The PDK used here is ASAP7 with modified .lib files: the timing, capacitance and power values were changed, while the .lef, .gds and wire RC files are unchanged. All results below are for the modified .lib, and differ from what the original PDK gives.

**src/rtl/fd_inst_queue.sv**
```systemverilog
// In-order instruction queue between fetch and decode.
// Back-pressures fetch through ReadyF; Flush discards every buffered entry.
module fd_inst_queue #(
    parameter int DEPTH = 4,
    parameter int PTR_W = 2
) (
    input  logic             Clk,
    input  logic             Reset,
    input  logic             ValidF,
    input  logic [31:0]      InstrF,
    input  logic [31:0]      PC4F,
    input  logic [31:0]      PCF,
    output logic             ReadyF,
    input  logic             StallD,
    input  logic             Flush,
    output logic             ValidD,
    output logic [31:0]      InstrD,
    output logic [31:0]      PC4D,
    output logic [31:0]      PCD,
    output logic [PTR_W:0]   Count
);

    typedef struct packed {
        logic [31:0] instr;
        logic [31:0] pc4;
        logic [31:0] pc;
    } entry_t;

    localparam logic [PTR_W:0] FULL = (PTR_W+1)'(DEPTH);

    entry_t             mem_q [DEPTH];
    entry_t             mem_d [DEPTH];
    logic [PTR_W-1:0]   rd_ptr_q, rd_ptr_d;
    logic [PTR_W-1:0]   wr_ptr_q, wr_ptr_d;
    logic [PTR_W:0]     count_q, count_d;
    logic               enq, deq;
    entry_t             head;

    // A full queue never accepts, even if decode drains in the same cycle.
    assign ReadyF = (count_q != FULL);
    assign ValidD = (count_q != '0);
    assign Count  = count_q;

    assign enq = ValidF & ReadyF & ~Flush;
    assign deq = ValidD & ~StallD & ~Flush;

    assign head   = mem_q[rd_ptr_q];
    assign InstrD = ValidD ? head.instr : 32'h0;
    assign PC4D   = ValidD ? head.pc4   : 32'h0;
    assign PCD    = ValidD ? head.pc    : 32'h0;

    always_comb begin
        mem_d    = mem_q;
        rd_ptr_d = rd_ptr_q;
        wr_ptr_d = wr_ptr_q;
        count_d  = count_q;
        if (Flush) begin
            rd_ptr_d = '0;
            wr_ptr_d = '0;
            count_d  = '0;
        end else begin
            if (enq) begin
                mem_d[wr_ptr_q] = '{instr: InstrF, pc4: PC4F, pc: PCF};
                wr_ptr_d        = wr_ptr_q + 1'b1;
            end
            if (deq) begin
                rd_ptr_d = rd_ptr_q + 1'b1;
            end
            case ({enq, deq})
                2'b10:   count_d = count_q + 1'b1;
                2'b01:   count_d = count_q - 1'b1;
                default: count_d = count_q;
            endcase
        end
    end

    always_ff @(posedge Clk or posedge Reset) begin
        if (Reset) begin
            for (int i = 0; i < DEPTH; i++) begin
                mem_q[i] <= '0;
            end
            rd_ptr_q <= '0;
            wr_ptr_q <= '0;
            count_q  <= '0;
        end else begin
            for (int i = 0; i < DEPTH; i++) begin
                mem_q[i] <= mem_d[i];
            end
            rd_ptr_q <= rd_ptr_d;
            wr_ptr_q <= wr_ptr_d;
            count_q  <= count_d;
        end
    end

endmodule
```
**config.mk**
```make
export PLATFORM = asap7
export DESIGN_NAME = fd_inst_queue
export DESIGN_NICKNAME = d
export VERILOG_FILES = /design/src/rtl/fd_inst_queue.sv
export SDC_FILE = /design/constraint.sdc
export NUM_CORES = 1
export LEC_CHECK = 0
export ABC_AREA = 1
export BC_NLDM_LIB_FILES = /design/modified/asap7sc7p5t_AO_RVT_FF_nldm_211120.lib /design/modified/asap7sc7p5t_INVBUF_RVT_FF_nldm_220122.lib /design/modified/asap7sc7p5t_OA_RVT_FF_nldm_211120.lib /design/modified/asap7sc7p5t_SIMPLE_RVT_FF_nldm_211120.lib /design/modified/asap7sc7p5t_SEQ_RVT_FF_nldm_220123.lib
export BUFFER_PORTS_ARGS = -buffer_cell BUFx3_ASAP7_75t_R
export CAP_MARGIN = 20
export CORE_MARGIN = 0.5
export CORE_UTILIZATION = 43
export CORNER = BC
export CTS_BUF_LIST = BUFx16f_ASAP7_75t_R
export CTS_CLUSTER_DIAMETER = 10
export CTS_CLUSTER_SIZE = 16
export DETAILED_ROUTE_END_ITERATION = 16
export GPL_ROUTABILITY_DRIVEN = 0
export GPL_TIMING_DRIVEN = 0
export PLACE_DENSITY_LB_ADDON = 0.1
export SETUP_SLACK_MARGIN = 2.0
export SYNTH_ARGS = -nofsm -noshare
export SYNTH_HDL_FRONTEND = slang
export SYNTH_SLANG_ARGS = --single-unit
```
**constraint.sdc**
```tcl
# times in ps, capacitances in fF
create_clock -name Clk -period 2420 [get_ports Clk]
set_input_delay 121 -clock Clk [delete_from_list [all_inputs] [get_ports Clk]]
set_output_delay 121 -clock Clk [all_outputs]
set_load 2 [all_outputs]
```
**asap7_excerpts/config.mk**
```make
# Excerpt of asap7/config.mk
# A value set with ?= is a default, which the design's own settings replace.
export DONT_USE_CELLS          = *x1p*_ASAP7* *xp*_ASAP7*
export DONT_USE_CELLS          += SDF* ICG*
export PLACE_DENSITY ?= 0.60
export MIN_ROUTING_LAYER       ?= M2
export MIN_CLK_ROUTING_LAYER   ?= M4
export MAX_ROUTING_LAYER       ?= M7
```
**asap7_excerpts/tech.lef**
```lef
# Excerpt of asap7/lef/asap7_tech_1x_201209.lef
LAYER M2
  TYPE ROUTING ;
  DIRECTION HORIZONTAL ;
  WIDTH 0.018 ;
  PITCH 0.045 0.036 ;
END M2
LAYER M3
  TYPE ROUTING ;
  DIRECTION VERTICAL ;
  PITCH 0.036 ;
  WIDTH 0.018 ;
END M3
LAYER M4
  TYPE ROUTING ;
  DIRECTION HORIZONTAL ;
  PITCH 0.048 ;
  WIDTH 0.024 ;
END M4
LAYER M5
  TYPE ROUTING ;
  DIRECTION VERTICAL ;
  PITCH 0.048 ;
  WIDTH 0.024 ;
END M5
LAYER M6
  TYPE ROUTING ;
  DIRECTION HORIZONTAL ;
  PITCH 0.064 ;
  WIDTH 0.032 ;
END M6
LAYER M7
  TYPE ROUTING ;
  DIRECTION VERTICAL ;
  PITCH 0.064 ;
  WIDTH 0.032 ;
  TYPE ROUTING ;
  DIRECTION VERTICAL ;
END M7
# Excerpt of asap7/lef/asap7sc7p5t_28_R_1x_220121a.lef
SITE asap7sc7p5t
  CLASS CORE ;
  SIZE 0.054 BY 0.270 ;
END asap7sc7p5t
```
**asap7_excerpts/setRC.tcl**
```tcl
# Excerpt of asap7/setRC.tcl
# Resistance in kohm and capacitance in fF, per um of wire. Final timing uses extracted values instead.
set_layer_rc -layer M2 -resistance 4.62311E-02 -capacitance 1.84542E-01
set_layer_rc -layer M3 -resistance 3.63251E-02 -capacitance 1.53955E-01
set_layer_rc -layer M4 -resistance 2.03083E-02 -capacitance 1.89434E-01
set_layer_rc -layer M5 -resistance 1.93005E-02 -capacitance 1.71593E-01
set_layer_rc -layer M6 -resistance 1.18619E-02 -capacitance 1.76146E-01
set_layer_rc -layer M7 -resistance 1.25311E-02 -capacitance 1.47030E-01
set_wire_rc -signal -resistance 3.23151E-02 -capacitance 1.73323E-01
set_wire_rc -clock -resistance 5.13971E-02 -capacitance 1.44549E-01
```
**asap7_excerpts/modified/cells.lib**
```liberty
/* Modified .lib (not the original ASAP7 values) */
/* Excerpt of the modified library that the flow read. Cells: for some kinds of gate, the type with
   the most instances after synthesis of run 1. Some cells of the worst setup path after layout of
   run 1 are included. Some of that path's arcs have their delay table, with only the index points
   near the path's slews and loads. Of an arc's conditions, only those that set its delay on the
   path are kept. Further tables are examples, with their first few index points only. Units and
   nominal conditions, the same in each file, are given once. Other cells, attributes and tables are
   omitted. */
/* /design/modified/asap7sc7p5t_AO_RVT_FF_nldm_211120.lib (modified) */
library (asap7sc7p5t_AO_RVT_FF_nldm_211120) {
  delay_model : table_lookup;
  capacitive_load_unit (1,ff);
  leakage_power_unit : "1pW";
  time_unit : "1ps";
  voltage_unit : "1V";
  nom_voltage : 0.77;
  lu_table_template (delay_template_7x7_x1) {
    variable_1 : input_net_transition;
    variable_2 : total_output_net_capacitance;
  }
  power_lut_template (power_template_7x7_x1) {
    variable_1 : input_transition_time;
    variable_2 : total_output_net_capacitance;
  }
  cell (AO21x1_ASAP7_75t_R) {
    area : 0.08748;
    leakage_power () {
      value : 34.4463;
    }
    pin (Y) {
      direction : output;
      function : "(A1 * A2) + (B)";
      timing () {
        related_pin : "B";
        timing_sense : positive_unate;
        timing_type : combinational;
        when : "(!A1 * A2)";
        cell_fall (delay_template_7x7_x1) {
          index_1 ("5, 10, 20, 40");
          index_2 ("0.72, 1.44, 2.88");
          values ( \
            "12.1386, 13.9068, 16.9787", \
            "13.0416, 14.8112, 17.8739", \
            "14.7333, 16.5205, 19.6018", \
            "17.3457, 19.2012, 22.3458" \
          );
        }
      }
      internal_power () {
        related_pin : "B";
        when : "(!A1 * !A2)";
        rise_power (power_template_7x7_x1) {
          index_1 ("5, 10, 20");
          index_2 ("0.72, 1.44");
          values ( \
            "0.0784747, 0.0821665", \
            "0.0747067, 0.0777445", \
            "0.0725004, 0.0752541" \
          );
        }
      }
    }
    pin (A1) {
      direction : input;
      capacitance : 0.657208;
    }
    pin (A2) {
      direction : input;
      capacitance : 0.672223;
    }
    pin (B) {
      direction : input;
      capacitance : 0.672531;
    }
  }
  cell (AOI21x1_ASAP7_75t_R) {
    area : 0.11664;
    pin (Y) {
      direction : output;
      function : "(!A1 * !B) + (!A2 * !B)";
      timing () {
        related_pin : "A1";
        timing_sense : negative_unate;
        timing_type : combinational;
        cell_rise (delay_template_7x7_x1) {
          index_1 ("5, 10");
          index_2 ("1.44, 2.88");
          values ( \
            "7.27279, 10.3405", \
            "8.15581, 11.2554" \
          );
        }
      }
    }
    pin (A1) {
      direction : input;
      capacitance : 1.31418;
    }
    pin (A2) {
      direction : input;
      capacitance : 1.15516;
    }
    pin (B) {
      direction : input;
      capacitance : 1.31612;
    }
  }
}
/* /design/modified/asap7sc7p5t_INVBUF_RVT_FF_nldm_220122.lib (modified) */
library (asap7sc7p5t_INVBUF_RVT_FF_nldm_211120) {
  lu_table_template (delay_template_7x7_x1) {
    variable_1 : input_net_transition;
    variable_2 : total_output_net_capacitance;
  }
  cell (BUFx2_ASAP7_75t_R) {
    area : 0.0729;
    leakage_power () {
      value : 44.3591;
    }
    pin (Y) {
      direction : output;
      function : "A";
      timing () {
        related_pin : "A";
        timing_sense : positive_unate;
        timing_type : combinational;
        cell_rise (delay_template_7x7_x1) {
          index_1 ("5, 10, 20");
          index_2 ("5.76, 11.52, 23.04");
          values ( \
            "13.6653, 19.1749, 30.0059", \
            "14.7577, 20.2663, 31.0943", \
            "16.6803, 22.1881, 33.0238" \
          );
        }
        cell_fall (delay_template_7x7_x1) {
          index_1 ("20, 40, 80");
          index_2 ("2.88, 5.76, 11.52, 23.04");
          values ( \
            "14.4694, 17.1595, 22.0569, 31.6179", \
            "17.9369, 20.7188, 25.6805, 35.2537", \
            "22.7682, 25.6267, 30.7257, 40.2735" \
          );
        }
      }
    }
    pin (A) {
      direction : input;
      capacitance : 0.732843;
    }
  }
  cell (BUFx3_ASAP7_75t_R) {
    area : 0.08748;
    pin (Y) {
      direction : output;
      function : "A";
      timing () {
        related_pin : "A";
        timing_sense : positive_unate;
        timing_type : combinational;
        cell_rise (delay_template_7x7_x1) {
          index_1 ("10, 20");
          index_2 ("1.44, 2.88");
          values ( \
            "9.32074, 10.4921", \
            "11.2361, 12.4215" \
          );
        }
      }
    }
    pin (A) {
      direction : input;
      capacitance : 0.880762;
    }
  }
  cell (INVx1_ASAP7_75t_R) {
    area : 0.04374;
    leakage_power () {
      value : 13.6988;
    }
    pin (Y) {
      direction : output;
      function : "!A";
      timing () {
        related_pin : "A";
        timing_sense : negative_unate;
        timing_type : combinational;
        cell_fall (delay_template_7x7_x1) {
          index_1 ("20, 40, 80");
          index_2 ("2.88, 5.76, 11.52");
          values ( \
            "12.7794, 18.9118, 30.6475", \
            "16.6379, 24.2524, 36.4071", \
            "21.3787, 31.7079, 47.2011" \
          );
        }
      }
    }
    pin (A) {
      direction : input;
      capacitance : 0.663205;
    }
  }
}
/* /design/modified/asap7sc7p5t_OA_RVT_FF_nldm_211120.lib (modified) */
library (asap7sc7p5t_OA_RVT_FF_nldm_211120) {
  lu_table_template (delay_template_7x7_x1) {
    variable_1 : input_net_transition;
    variable_2 : total_output_net_capacitance;
  }
  cell (OA21x2_ASAP7_75t_R) {
    area : 0.10206;
    leakage_power () {
      value : 60.3804;
    }
    pin (Y) {
      direction : output;
      function : "(A1 * B) + (A2 * B)";
      timing () {
        related_pin : "A1";
        timing_sense : positive_unate;
        timing_type : combinational;
        cell_rise (delay_template_7x7_x1) {
          index_1 ("5, 10, 20");
          index_2 ("1.44, 2.88, 5.76");
          values ( \
            "14.2021, 16.5, 20.436", \
            "15.5291, 17.8276, 21.7606", \
            "18.0734, 20.3482, 24.2732" \
          );
        }
      }
    }
    pin (A1) {
      direction : input;
      capacitance : 0.766763;
    }
    pin (A2) {
      direction : input;
      capacitance : 0.804128;
    }
    pin (B) {
      direction : input;
      capacitance : 0.789038;
    }
  }
}
/* /design/modified/asap7sc7p5t_SIMPLE_RVT_FF_nldm_211120.lib (modified) */
library (asap7sc7p5t_SIMPLE_RVT_FF_nldm_250407) {
  lu_table_template (delay_template_7x7) {
    variable_1 : input_net_transition;
    variable_2 : total_output_net_capacitance;
  }
  power_lut_template (power_template_7x7) {
    variable_1 : input_transition_time;
    variable_2 : total_output_net_capacitance;
  }
  cell (AND3x1_ASAP7_75t_R) {
    area : 0.08748;
    cell_leakage_power : 42.5583;
    leakage_power () {
      value : 42.5583;
    }
    pin (Y) {
      direction : output;
      function : "(A * B * C)";
      timing () {
        related_pin : "A";
        timing_sense : positive_unate;
        timing_type : combinational;
        cell_rise (delay_template_7x7) {
          index_1 ("5, 10");
          index_2 ("0.72, 1.44, 2.88");
          values ( \
            "14.1103, 16.4036, 20.3195", \
            "15.2352, 17.5157, 21.4255" \
          );
        }
      }
    }
    pin (A) {
      direction : input;
      capacitance : 0.731721;
    }
    pin (B) {
      direction : input;
      capacitance : 0.685941;
    }
    pin (C) {
      direction : input;
      capacitance : 0.722867;
    }
  }
  cell (NAND2x1_ASAP7_75t_R) {
    area : 0.08748;
    cell_leakage_power : 35.0509;
    leakage_power () {
      value : 35.0509;
    }
    pin (Y) {
      direction : output;
      function : "(!A) + (!B)";
      timing () {
        related_pin : "A";
        timing_sense : negative_unate;
        timing_type : combinational;
        cell_rise (delay_template_7x7) {
          index_1 ("5, 10");
          index_2 ("0.72, 1.44, 2.88");
          values ( \
            "7.21209, 9.0742, 12.6938", \
            "8.7364, 10.6096, 14.2539" \
          );
        }
      }
    }
    pin (A) {
      direction : input;
      capacitance : 1.54294;
    }
    pin (B) {
      direction : input;
      capacitance : 1.54519;
    }
  }
  cell (NOR2x1_ASAP7_75t_R) {
    area : 0.08748;
    cell_leakage_power : 20.6428;
    leakage_power () {
      value : 20.6428;
    }
    pin (Y) {
      direction : output;
      function : "(!A * !B)";
      timing () {
        related_pin : "A";
        timing_sense : negative_unate;
        timing_type : combinational;
        cell_rise (delay_template_7x7) {
          index_1 ("5, 10, 20");
          index_2 ("0.72, 1.44");
          values ( \
            "6.10934, 7.81028", \
            "7.20671, 8.96194", \
            "8.62048, 10.7132" \
          );
        }
      }
      internal_power () {
        related_pin : "B";
        rise_power (power_template_7x7) {
          index_1 ("5, 10, 20");
          index_2 ("0.72, 1.44");
          values ( \
            "0.355494, 0.363709", \
            "0.34636, 0.353173", \
            "0.344746, 0.348203" \
          );
        }
      }
    }
    pin (A) {
      direction : input;
      capacitance : 1.49253;
    }
    pin (B) {
      direction : input;
      capacitance : 1.51274;
    }
  }
  cell (OR2x2_ASAP7_75t_R) {
    area : 0.08748;
    cell_leakage_power : 56.6035;
    leakage_power () {
      value : 56.6035;
    }
    pin (Y) {
      direction : output;
      function : "(A) + (B)";
      timing () {
        related_pin : "A";
        timing_sense : positive_unate;
        timing_type : combinational;
        cell_rise (delay_template_7x7) {
          index_1 ("5, 10");
          index_2 ("1.44, 2.88");
          values ( \
            "10.8556, 12.6456", \
            "12.0417, 13.8271" \
          );
        }
      }
    }
    pin (A) {
      direction : input;
      capacitance : 0.648754;
    }
    pin (B) {
      direction : input;
      capacitance : 0.646407;
    }
  }
  cell (TIEHIx1_ASAP7_75t_R) {
    area : 0.04374;
    cell_leakage_power : 0.553501;
    leakage_power () {
      value : 0.553501;
    }
    pin (H) {
      direction : output;
      function : "1";
    }
  }
}
/* /design/modified/asap7sc7p5t_SEQ_RVT_FF_nldm_220123.lib (modified) */
library (asap7sc7p5t_SEQ_RVT_FF_nldm_220123) {
  lu_table_template (delay_template_7x7) {
    variable_1 : input_net_transition;
    variable_2 : total_output_net_capacitance;
  }
  power_lut_template (passive_power_template_7x1) {
    variable_1 : input_transition_time;
  }
  cell (DFFASRHQNx1_ASAP7_75t_R) {
    area : 0.37908;
    leakage_power () {
      value : 74.3617;
    }
    pin (QN) {
      direction : output;
      function : "IQN";
      timing () {
        related_pin : "CLK";
        timing_sense : non_unate;
        timing_type : rising_edge;
        cell_rise (delay_template_7x7) {
          index_1 ("5, 10, 20");
          index_2 ("0.72, 1.44");
          values ( \
            "25.4913, 27.9283", \
            "26.5367, 28.9807", \
            "28.4051, 30.8493" \
          );
        }
      }
    }
    pin (CLK) {
      direction : input;
      capacitance : 0.714476;
      internal_power () {
        when : "(!D * !RESETN * !SETN * !QN)";
        rise_power (passive_power_template_7x1) {
          index_1 ("5, 10, 20");
          values ( \
            "0.230805, 0.227465, 0.224231" \
          );
        }
      }
    }
    pin (D) {
      direction : input;
      capacitance : 0.885269;
    }
    pin (RESETN) {
      direction : input;
      capacitance : 1.14013;
    }
    pin (SETN) {
      direction : input;
      capacitance : 1.65353;
    }
    ff (IQN,IQNN) {
      clear : "!SETN";
      clocked_on : "CLK";
      next_state : "!D";
      preset : "!RESETN";
    }
  }
}
```
(results with the modified .lib)
# Use of the excerpt's cells after synthesis of run 1

Cells by type:

| cell                          | number | area of all instances (um^2) |
|---|---|---|
| AO21x1                        | 692    | 60.536 |
| DFFASRHQNx1                   | 391    | 148.220 |
| NOR2x1                        | 390    | 34.117 |
| BUFx2                         | 108    | 7.873 |
| AOI21x1                       | 104    | 12.131 |
| BUFx3                         | 14     | 1.225 |
| INVx1                         | 12     | 0.525 |
| AND3x1                        | 6      | 0.525 |
| NAND2x1                       | 3      | 0.262 |
| OR2x2                         | 3      | 0.262 |
| OA21x2                        | 2      | 0.204 |
| TIEHIx1                       | 1      | 0.044 |
| types not in the excerpt (13) | 130    | 16.271 |
| all cells                     | 1856   | 282.196 |

# Slew, load and delay along the final worst setup path of run 1

Extracted parasitics: loads include the wires, and delays are computed at the effective capacitance, not at the whole load.

Kind: reg2out
Launch clock arrival: 50.2 ps

Arcs:

| cell        | arc       | transitions  | wire delay to the input (ps) | input transition (ps) | fanout | load (fF) | cell delay (ps) |
|---|---|---|---|---|---|---|---|
| DFFASRHQNx1 | CLK to QN | rise to rise | 0.0                          | 9.4                   | 1      | 0.77      | 26.6 |
| BUFx2       | A to Y    | rise to rise | 0.0                          | 9.3                   | 8      | 11.22     | 18.9 |
| INVx1       | A to Y    | rise to fall | 0.8                          | 27.6                  | 7      | 8.98      | 26.7 |
| BUFx2       | A to Y    | fall to fall | 2.1                          | 45.8                  | 10     | 10.29     | 24.1 |
| BUFx2       | A to Y    | fall to fall | 2.6                          | 24.1                  | 10     | 9.96      | 18.6 |
| AO21x1      | B to Y    | fall to fall | 5.2                          | 27.3                  | 1      | 0.71      | 15.7 |
| AO21x1      | B to Y    | fall to fall | 0.1                          | 6.0                   | 1      | 1.48      | 14.1 |
| AOI21x1     | A1 to Y   | fall to rise | 0.1                          | 9.1                   | 1      | 1.51      | 8.1 |
| BUFx3       | A to Y    | rise to rise | 0.3                          | 16.5                  | 1      | 2.20      | 11.1 |

Arrival time: 225.4 ps
Required time: 2299.0 ps
Setup slack: 2073.6 ps

(results with the modified .lib)
==> results of run 1 <==
## worst paths after layout
check	from	to	cells after the start
worst max-delay path	rd_ptr_q[1]$_DFFE_PP0P_	PC4D[19]	8
worst min-delay path	Count[0]$_DFFE_PP0P_	Count[0]$_DFFE_PP0P_	2
worst max register to register	Count[1]$_DFFE_PP0P_	mem_q[53]$_DFFE_PP0P_	8
worst min register to register	Count[0]$_DFFE_PP0P_	Count[0]$_DFFE_PP0P_	2
max in group asynchronous	Reset	mem_q[187]$_DFFE_PP0P_	5
min in group asynchronous	Reset	mem_q[155]$_DFFE_PP0P_	2
## logic make-up (layout without fill, tap and decap cells)
logic type / after synthesis / count (layout)
compound gates: 880 / 880
simple gates: 408 / 408
flops: 391 / 391
buf+inv: 176 / 418
other cells: 1 / 391
## power by group
group	total, uW	switching (uW)	internal (uW)
clock	211	117	94.0
sequential	337	82.9	254
combinational	442	263	179
total	990	462	527
## cell usage after synthesis
cell / number
INVx2: 1
INVx1: 12
AO21x2: 80
NOR2x1: 390
BUFx3: 14
BUFx6f: 29
AND3x1: 6
AND2x4: 1
BUFx4f: 2
BUFx12f: 9
AND2x2: 1
DFFASRHQNx1: 391
OAI21x1: 1
AOI21x1: 104
AO21x1: 692
TIEHIx1: 1
AND4x1: 1
NOR3x1: 1
OA21x2: 2
BUFx2: 108
NAND2x1: 3
OR2x2: 3
INVx3: 1
AND3x4: 2
AO22x1: 1
## worst reg2reg max path, delay by kind of cell, from the launching register on
family                 cells  stage delay (ps)
AND/OR/NAND/NOR            3               61
flip-flops                 1               40
buffers and inverters      3               53
AO/OA/AOI/OAI              2               38
## per-stage QoR
| step | power (uW) | cells | util [%] | setup WS [ps] | hold slack, ps |
|---|---|---|---|---|---|
| after floorplan | 666 | 2246 | - | 1321 | 36.9 |
| after global placement | 785 | 2682 | 49.9 | 1089 | 38.0 |
| after detailed placement | 779 | 2691 | 50.5 | 2131 | 38.1 |
| after CTS | 992 | 2724 | 52.1 | 2073 | 38.5 |
| after global routing | 1020 | 2724 | 52.1 | 2064 | 40.4 |
| final | 990 | 2724 | 52.1 | 2074 | 38.4 |
## flip-flops by register name (all words and copies together) (netlist names)
register,cells
Count,3
mem_q,384
rd_ptr_q,2
wr_ptr_q,2
## area by class of cell
type	instances	area share (%)
buffer	162	4.71
sequential	391	43.9
tap	236	2.04
multi-input combinational	1288	34.7
timing repair buffer	209	6.34
clock buffer	29	2.75
clock inverter	4	0.263
tie	391	5.06
inverter	14	0.203
## metal layers
layer / track usage, % / vias up / part of all wire [%]
M6: 0 / 0 / 0
M1: - / 7152 / -
M5: 2.32 / 2 / 3.0
M4: 2.59 / 183 / 11
M2: 32.0 / 11839 / 38
M7: 0 / - / 0
M3: 24.5 / 1442 / 48
==> metrics, run 1 <==
vias per cell=7.57; Leak=0.0726 uW; register area=148 um^2; layout filler cell count=3,422; 1st-iter DRT viols=433; critical path class=reg -> out; Synth Instances=1,856; Reg clk slew, reported paths=9 ps; Mapped Area=282 um^2; drt first pass iters=4; Yosys reg bits=391; top cells by area, synth=DFFASRHQNx1 (53%), AO21x1 (21%), NOR2x1 (12%), AOI21x1 (4.3%), AO21x2 (2.9%); CP delay by family, top=buffers and inverters; crit path capture type=primary output; Crit-path slowest cell=INVx1; Synth top area share=52.5%; pwr dens=2930 nW/um^2; dpl cell area=328 um^2; M4 Wirelength=806 um; critical-path cell list=BUFx2 -> INVx1 -> BUFx2 -> BUFx2 -> AO21x1 -> AO21x1 -> AOI21x1 -> BUFx3; clk sinks=391; headroom to the max-slew limit=63.7%; commonest non-fill, non-tap cell in the layout=AO21x1; Fin Setup TNS=0 ps; post-synthesis average cell area=0.152 um^2; crit-path most repeated cell=BUFx2; global-route wire length before repair=11.0 mm; Reg2Reg Setup Slack=2220 ps; total gr overflow=0; critical path buffer and inverter count=5; Final Cell Area=338 um^2; DRC viols=0; Worst path max stage delay=27 ps; adder-cell share of the synthesized area=0%; footprint of the multi-input gates=117 um^2; Worst Tran Pin Value=116 ps; CTS tree=done; fin crit share=14.3%; area leader, netlist=DFFASRHQNx1; crit-path max FO=10; wire per inst=2.72 um; outcome=finished, final reports clean; Routed M3 length=3.53 mm; Worst-Skew Late Latency=51 ps; CTS Buffer Depth=3; Routed M2 length=2.85 mm; cts-stage hold buffer count=0; ant diodes=0; library cells used by synthesis=25; area delta synth->final=19.7%; share of cells above drive strength 1=19.9%; Ports=202; Hold Path Class=reg -> reg; postcts setup bufs=0; sequential area share after synthesis=52.5%; largest net degree at the start of global routing=49; leading cell types in the layout, fill and taps excluded=AO21x1 (692), DFFASRHQNx1 (391), TIEHIx1 (391), NOR2x1 (390), BUFx3 (214); Final Slew Violations=0; Simple-Gate Fraction of Synth Area=12.8%; Max Cap Viol=0; die footprint=708 um^2; Routed Antenna Nets=0; H-tree levels=1; overall global routing resource usage=12.4%; Setup Skew=8.42 ps; NumNets Final=2,587; CTS buffer count=29; Worst Path Arrival=225 ps; crit path time final=346 ps; Peak VDD IR=0.974 mV; RSZ-0062 raised after global routing=no; port bufs=200; Final HPWL DP=5.08 mm; largest family of logic cells by synthesized area=compound AO/OA/AOI/OAI gates; warning count from the yosys run=1; final hold violations=0; CP required=2299 ps; die height=26.6 um; Starting Density=43.5%; post-CTS sizing=0; Die Width=26.6 um; Setup-failing EPs final=0; root buffer cell=BUFx16f; Vias=20,618; Core Area=648 um^2; Setup crit start kind=register; Rows=94; routed wire length=7.42 mm; number of global-route vias before repair=18,711; Compound-Gate Fraction of Synth Area=28.8%; xor-xnor portion of the synthesized cell area=0%; fmax=2890 MHz
Power figures use the tool's default switching activity.
==> run 2: changes to the inputs <==
--- a/config.mk
+++ b/config.mk
@@ -5,7 +5,7 @@
 export SDC_FILE = /design/constraint.sdc
 export NUM_CORES = 1
 export LEC_CHECK = 0
-export ABC_AREA = 1
+export ABC_AREA = 0
 export BC_NLDM_LIB_FILES = /design/modified/asap7sc7p5t_AO_RVT_FF_nldm_211120.lib /design/modified/asap7sc7p5t_INVBUF_RVT_FF_nldm_220122.lib /design/modified/asap7sc7p5t_OA_RVT_FF_nldm_211120.lib /design/modified/asap7sc7p5t_SIMPLE_RVT_FF_nldm_211120.lib /design/modified/asap7sc7p5t_SEQ_RVT_FF_nldm_220123.lib
 export BUFFER_PORTS_ARGS = -buffer_cell BUFx3_ASAP7_75t_R
 export CAP_MARGIN = 20
==> constraint.sdc (replaced) <==
# times in ps, capacitances in fF
create_clock -name Clk -period 330 [get_ports Clk]
set_input_delay 16.5 -clock Clk [delete_from_list [all_inputs] [get_ports Clk]]
set_output_delay 16.5 -clock Clk [all_outputs]
set_load 2 [all_outputs]
(results with the modified .lib)
==> run 2 against run 1 <==
  * The run now ends with max-slew violations unresolved
  * Sequential power increased to 6.2 times the previous value
  * Synthesized cell count grew 22%
  * Clock skew decreased by 1.7 ps
  * Critical path depth fell by 1
  * Utilization increased by 3.3 points
  * Final area is 16% higher
  * Global-route usage up 0.81 points
  * Critical endpoint is now mem_q[179]$_DFFE_PP0P_
  * Cell count is 30% higher
  * Total power increased to 5.9 times the previous value
  * Combinational power grew to 4.8 times the previous value
  * Sequential share of layout area down 5.9 points
==> metrics, run 2 <==
Setup crit start kind=primary input (was register); Ports=202 (unchanged); Power, Total=5870 uW (was 990 uW); critical-path cell list=BUFx2 -> BUFx2 -> BUFx3 -> BUFx2 -> INVx11 -> BUFx24 -> BUFx24 (was BUFx2 -> INVx1 -> BUFx2 -> BUFx2 -> AO21x1 -> AO21x1 -> AOI21x1 -> BUFx3); largest family of logic cells by synthesized area=compound AO/OA/AOI/OAI gates (unchanged); Vias=25,157 (was 20,618); Worst Tran Pin Value=413 ps (was 116 ps); ant diodes=0 (unchanged); Final Core Density=55.4% (was 52.1%); Final HPWL DP=5.73 mm (was 5.08 mm); cell count of the worst reg-to-reg path=7 (was 8); outcome=finished, violations left (was finished, final reports clean); top cells by area, synth=DFFASRHQNx1 (48%), OA21x2 (16%), NAND2x1 (8.3%), OA211x2 (7.4%), INVx1 (5.6%) (was DFFASRHQNx1 (53%), AO21x1 (21%), NOR2x1 (12%), AOI21x1 (4.3%), AO21x2 (2.9%)); Yosys reg bits=391 (unchanged); switching share of power=42.2% (was 46.7%); sequential area share after synthesis=48.3% (was 52.5%); Leak=0.0976 uW (was 0.0726 uW); die footprint=768 um^2 (was 708 um^2); overall global routing resource usage=13.3% (was 12.4%); Max Cap Viol=0 (unchanged); Simple-Gate Fraction of Synth Area=11.8% (was 12.8%); post-CTS sizing=0 (unchanged); commonest non-fill, non-tap cell in the layout=BUFx2 (was AO21x1); area delta synth->final=27.2% (was 19.7%); Mapped Area=307 um^2 (was 282 um^2); Die Width=27.7 um (was 26.6 um); Crit-path slowest cell=BUFx24 (was INVx1); Rows=98 (was 94); crit path time final=284 ps; fin crit share=86.2%; Peak VDD IR=7.90 mV (was 0.974 mV); crit path capture type=async pin (was primary output); final hold violations=0 (unchanged); adder-cell share of the synthesized area=0% (unchanged); H-tree levels=1 (unchanged); Reg clk slew, reported paths=17 ps (was 9 ps); wire per inst=2.43 um (was 2.72 um); fmax=3520 MHz; NumNets Final=3,391 (was 2,587); 1st-iter DRT viols=522 (was 433); hold path startpoint=PCF[14] (was Count[0]$_DFFE_PP0P_); Hold Path Class=in -> reg (was reg -> reg); global-route wire length before repair=12.8 mm (was 11.0 mm); sequential share of power=35.8% (was 34.1%); worst hold slack=5.04 ps (was 38.4 ps); combinational share of power=36.3% (was 44.6%); CTS tree=done (unchanged); Routed Antenna Nets=0 (unchanged); CTS buffer count=30 (was 29); Synth async-reset ratio=100% (unchanged); largest net degree at the start of global routing=120 (was 49); warning count from the yosys run=1 (unchanged); area leader, netlist=DFFASRHQNx1 (unchanged); failing checks=max-slew violations; synth cell count leaders=OA21x2 (483), INVx1 (392), DFFASRHQNx1 (391) (was AO21x1 (692), DFFASRHQNx1 (391), NOR2x1 (390)); CP required=395 ps (was 2299 ps); Compound-Gate Fraction of Synth Area=29.2% (was 28.8%); Starting Density=43.6% (was 43.5%); RR Startpoint=Count[1]$_DFFE_PP0P_ (unchanged); leading cell types in the layout, fill and taps excluded=BUFx2 (550), OA21x2 (483), INVx1 (393), DFFASRHQNx1 (391), TIEHIx1 (391) (was AO21x1 (692), DFFASRHQNx1 (391), TIEHIx1 (391), NOR2x1 (390), BUFx3 (214)); DRC viols=0 (unchanged); headroom to the max-slew limit=-29.0% (was 63.7%); Hold Path Stages=5 (was 2); Final Slew Violations=139 (was 0); vias per cell=7.09 (was 7.57); total gr overflow=0 (unchanged); share of cells above drive strength 1=46.2% (was 19.9%); pwr dens=15,000 nW/um^2 (was 2930 nW/um^2); number of flip-flops under the largest register name=384 (unchanged); port bufs=200 (unchanged); Core Area=704 um^2 (was 648 um^2); Worst-Skew Late Latency=50 ps (was 51 ps); routed wire length=8.61 mm (was 7.42 mm); Reg2Reg Setup Slack=134 ps (was 2220 ps); Setup-failing EPs final=0 (unchanged); Worst Path Arrival=350 ps (was 225 ps); worst reg2reg path endpoint=mem_q[319]$_DFFE_PP0P_ (was mem_q[53]$_DFFE_PP0P_); post-synthesis average cell area=0.135 um^2 (was 0.152 um^2); CTS Buffer Depth=3 (unchanged); xor-xnor portion of the synthesized cell area=0.157% (was 0%); Synth top area share=48.3% (was 52.5%); number of global-route vias before repair=22,687 (was 18,711); Worst path max stage delay=37 ps (was 27 ps); crit-path most repeated cell=BUFx2 (unchanged); Synth Instances=2,267 (was 1,856); crit-path max FO=119 (was 10); Primary FF master, synth=DFFASRHQNx1 (unchanged); drt first pass iters=4 (unchanged); most flop-heavy register=mem_q (unchanged); Clock power frac=28.0% (was 21.3%); critical path class=in -> async (was reg -> out); internal power=3390 uW (was 527 uW); root buffer cell=BUFx16f (unchanged); P_sw=2480 uW (was 462 uW); most frequent cell after synthesis=OA21x2 (was AO21x1); die height=27.7 um (was 26.6 um); Hold EP=mem_q[206]$_DFFE_PP0P_ (was Count[0]$_DFFE_PP0P_); clk sinks=391 (unchanged); RSZ-0062 raised after global routing=no (unchanged); Setup Skew=6.75 ps (was 8.42 ps); library cells used by synthesis=27 (was 25)
-- run 2: critical path: cells and delay by family --
kind,cells,cell delay (ps)
buffers and inverters,7,106
-- run 2: cell families (layout without fill, tap and decap cells) --
logic type             count (synthesis)  after routing
other                                  1            391
flip-flops                           391            391
AO/OA/AOI/OAI                        877            877
XOR/XNOR                               3              3
buffers and inverters                585           1229
AND/OR/NAND/NOR                      410            410
-- run 2: metrics by stage --
stage,setup TNS (ps),cell area (um^2),cells,setup WS (ps)
2_1_floorplan,0,324,2657,70.3
3_3_place_gp,-9099,349,3103,-79.5
3_5_place_dp,0,350,3106,134
4_1_cts,0,390,3547,77.1
5_1_grt,0,390,3547,72.7
6_report,0,390,3547,45.6
-- run 2: how the worst max path moves through the flow --
stage / start / end / slack (ps) / cells past startpoint
global placement: Reset / mem_q[85]$_DFFE_PP0P_ / -80 / 2
global route: Count[2]$_DFFE_PP0P_ / PCD[13] / 73 / 6
CTS: Count[2]$_DFFE_PP0P_ / PCD[13] / 77 / 6
detailed placement: Count[2]$_DFFE_PP0P_ / PCD[13] / 134 / 6
floorplan: Reset / Count[0]$_DFFE_PP0P_ / 70 / 1
finish: Reset / mem_q[179]$_DFFE_PP0P_ / 46 / 7
-- run 2: per-layer routing --
metal	global-route usage [%]	share of wire, %	wire [um]	up-vias
M7	0	0	0	-
M4	2.18	10	857	193
M6	0	0	0	0
M5	1.95	2.1	182	0
M3	28.0	51	4360	1666
M2	32.6	37	3220	14232
M1	-	-	-	9066
-- run 2: area by class of cell --
type	count	area, um^2
tie	391	17.1
fill	3940	314
sequential	391	148
buffer	191	15.0
tap	246	7.17
timing repair buffer	601	47.8
inverter	394	17.4
multi-input combinational	1290	126
clock inverter	12	1.20
clock buffer	31	9.94
-- run 2: what timing repair did --
| item | 4_1_cts | 5_1_grt |
|---|---|---|
| endpoints found under the hold margin | 452 | 0 |
| setup buffers | 0 | 0 |
| hold buffers | 398 | 0 |
-- run 2: power by group through the flow --
| stage | sequential [uW] | clock [uW] | combinational, uW |
|---|---|---|---|
| after global routing | 2130 | 1700 | 2230 |
| after global placement | 2130 | 0 | 1900 |
| after floorplan | 2100 | 0 | 1590 |
| final | 2100 | 1640 | 2130 |
| after detailed placement | 2120 | 0 | 1920 |
| after CTS | 2100 | 1650 | 2120 |
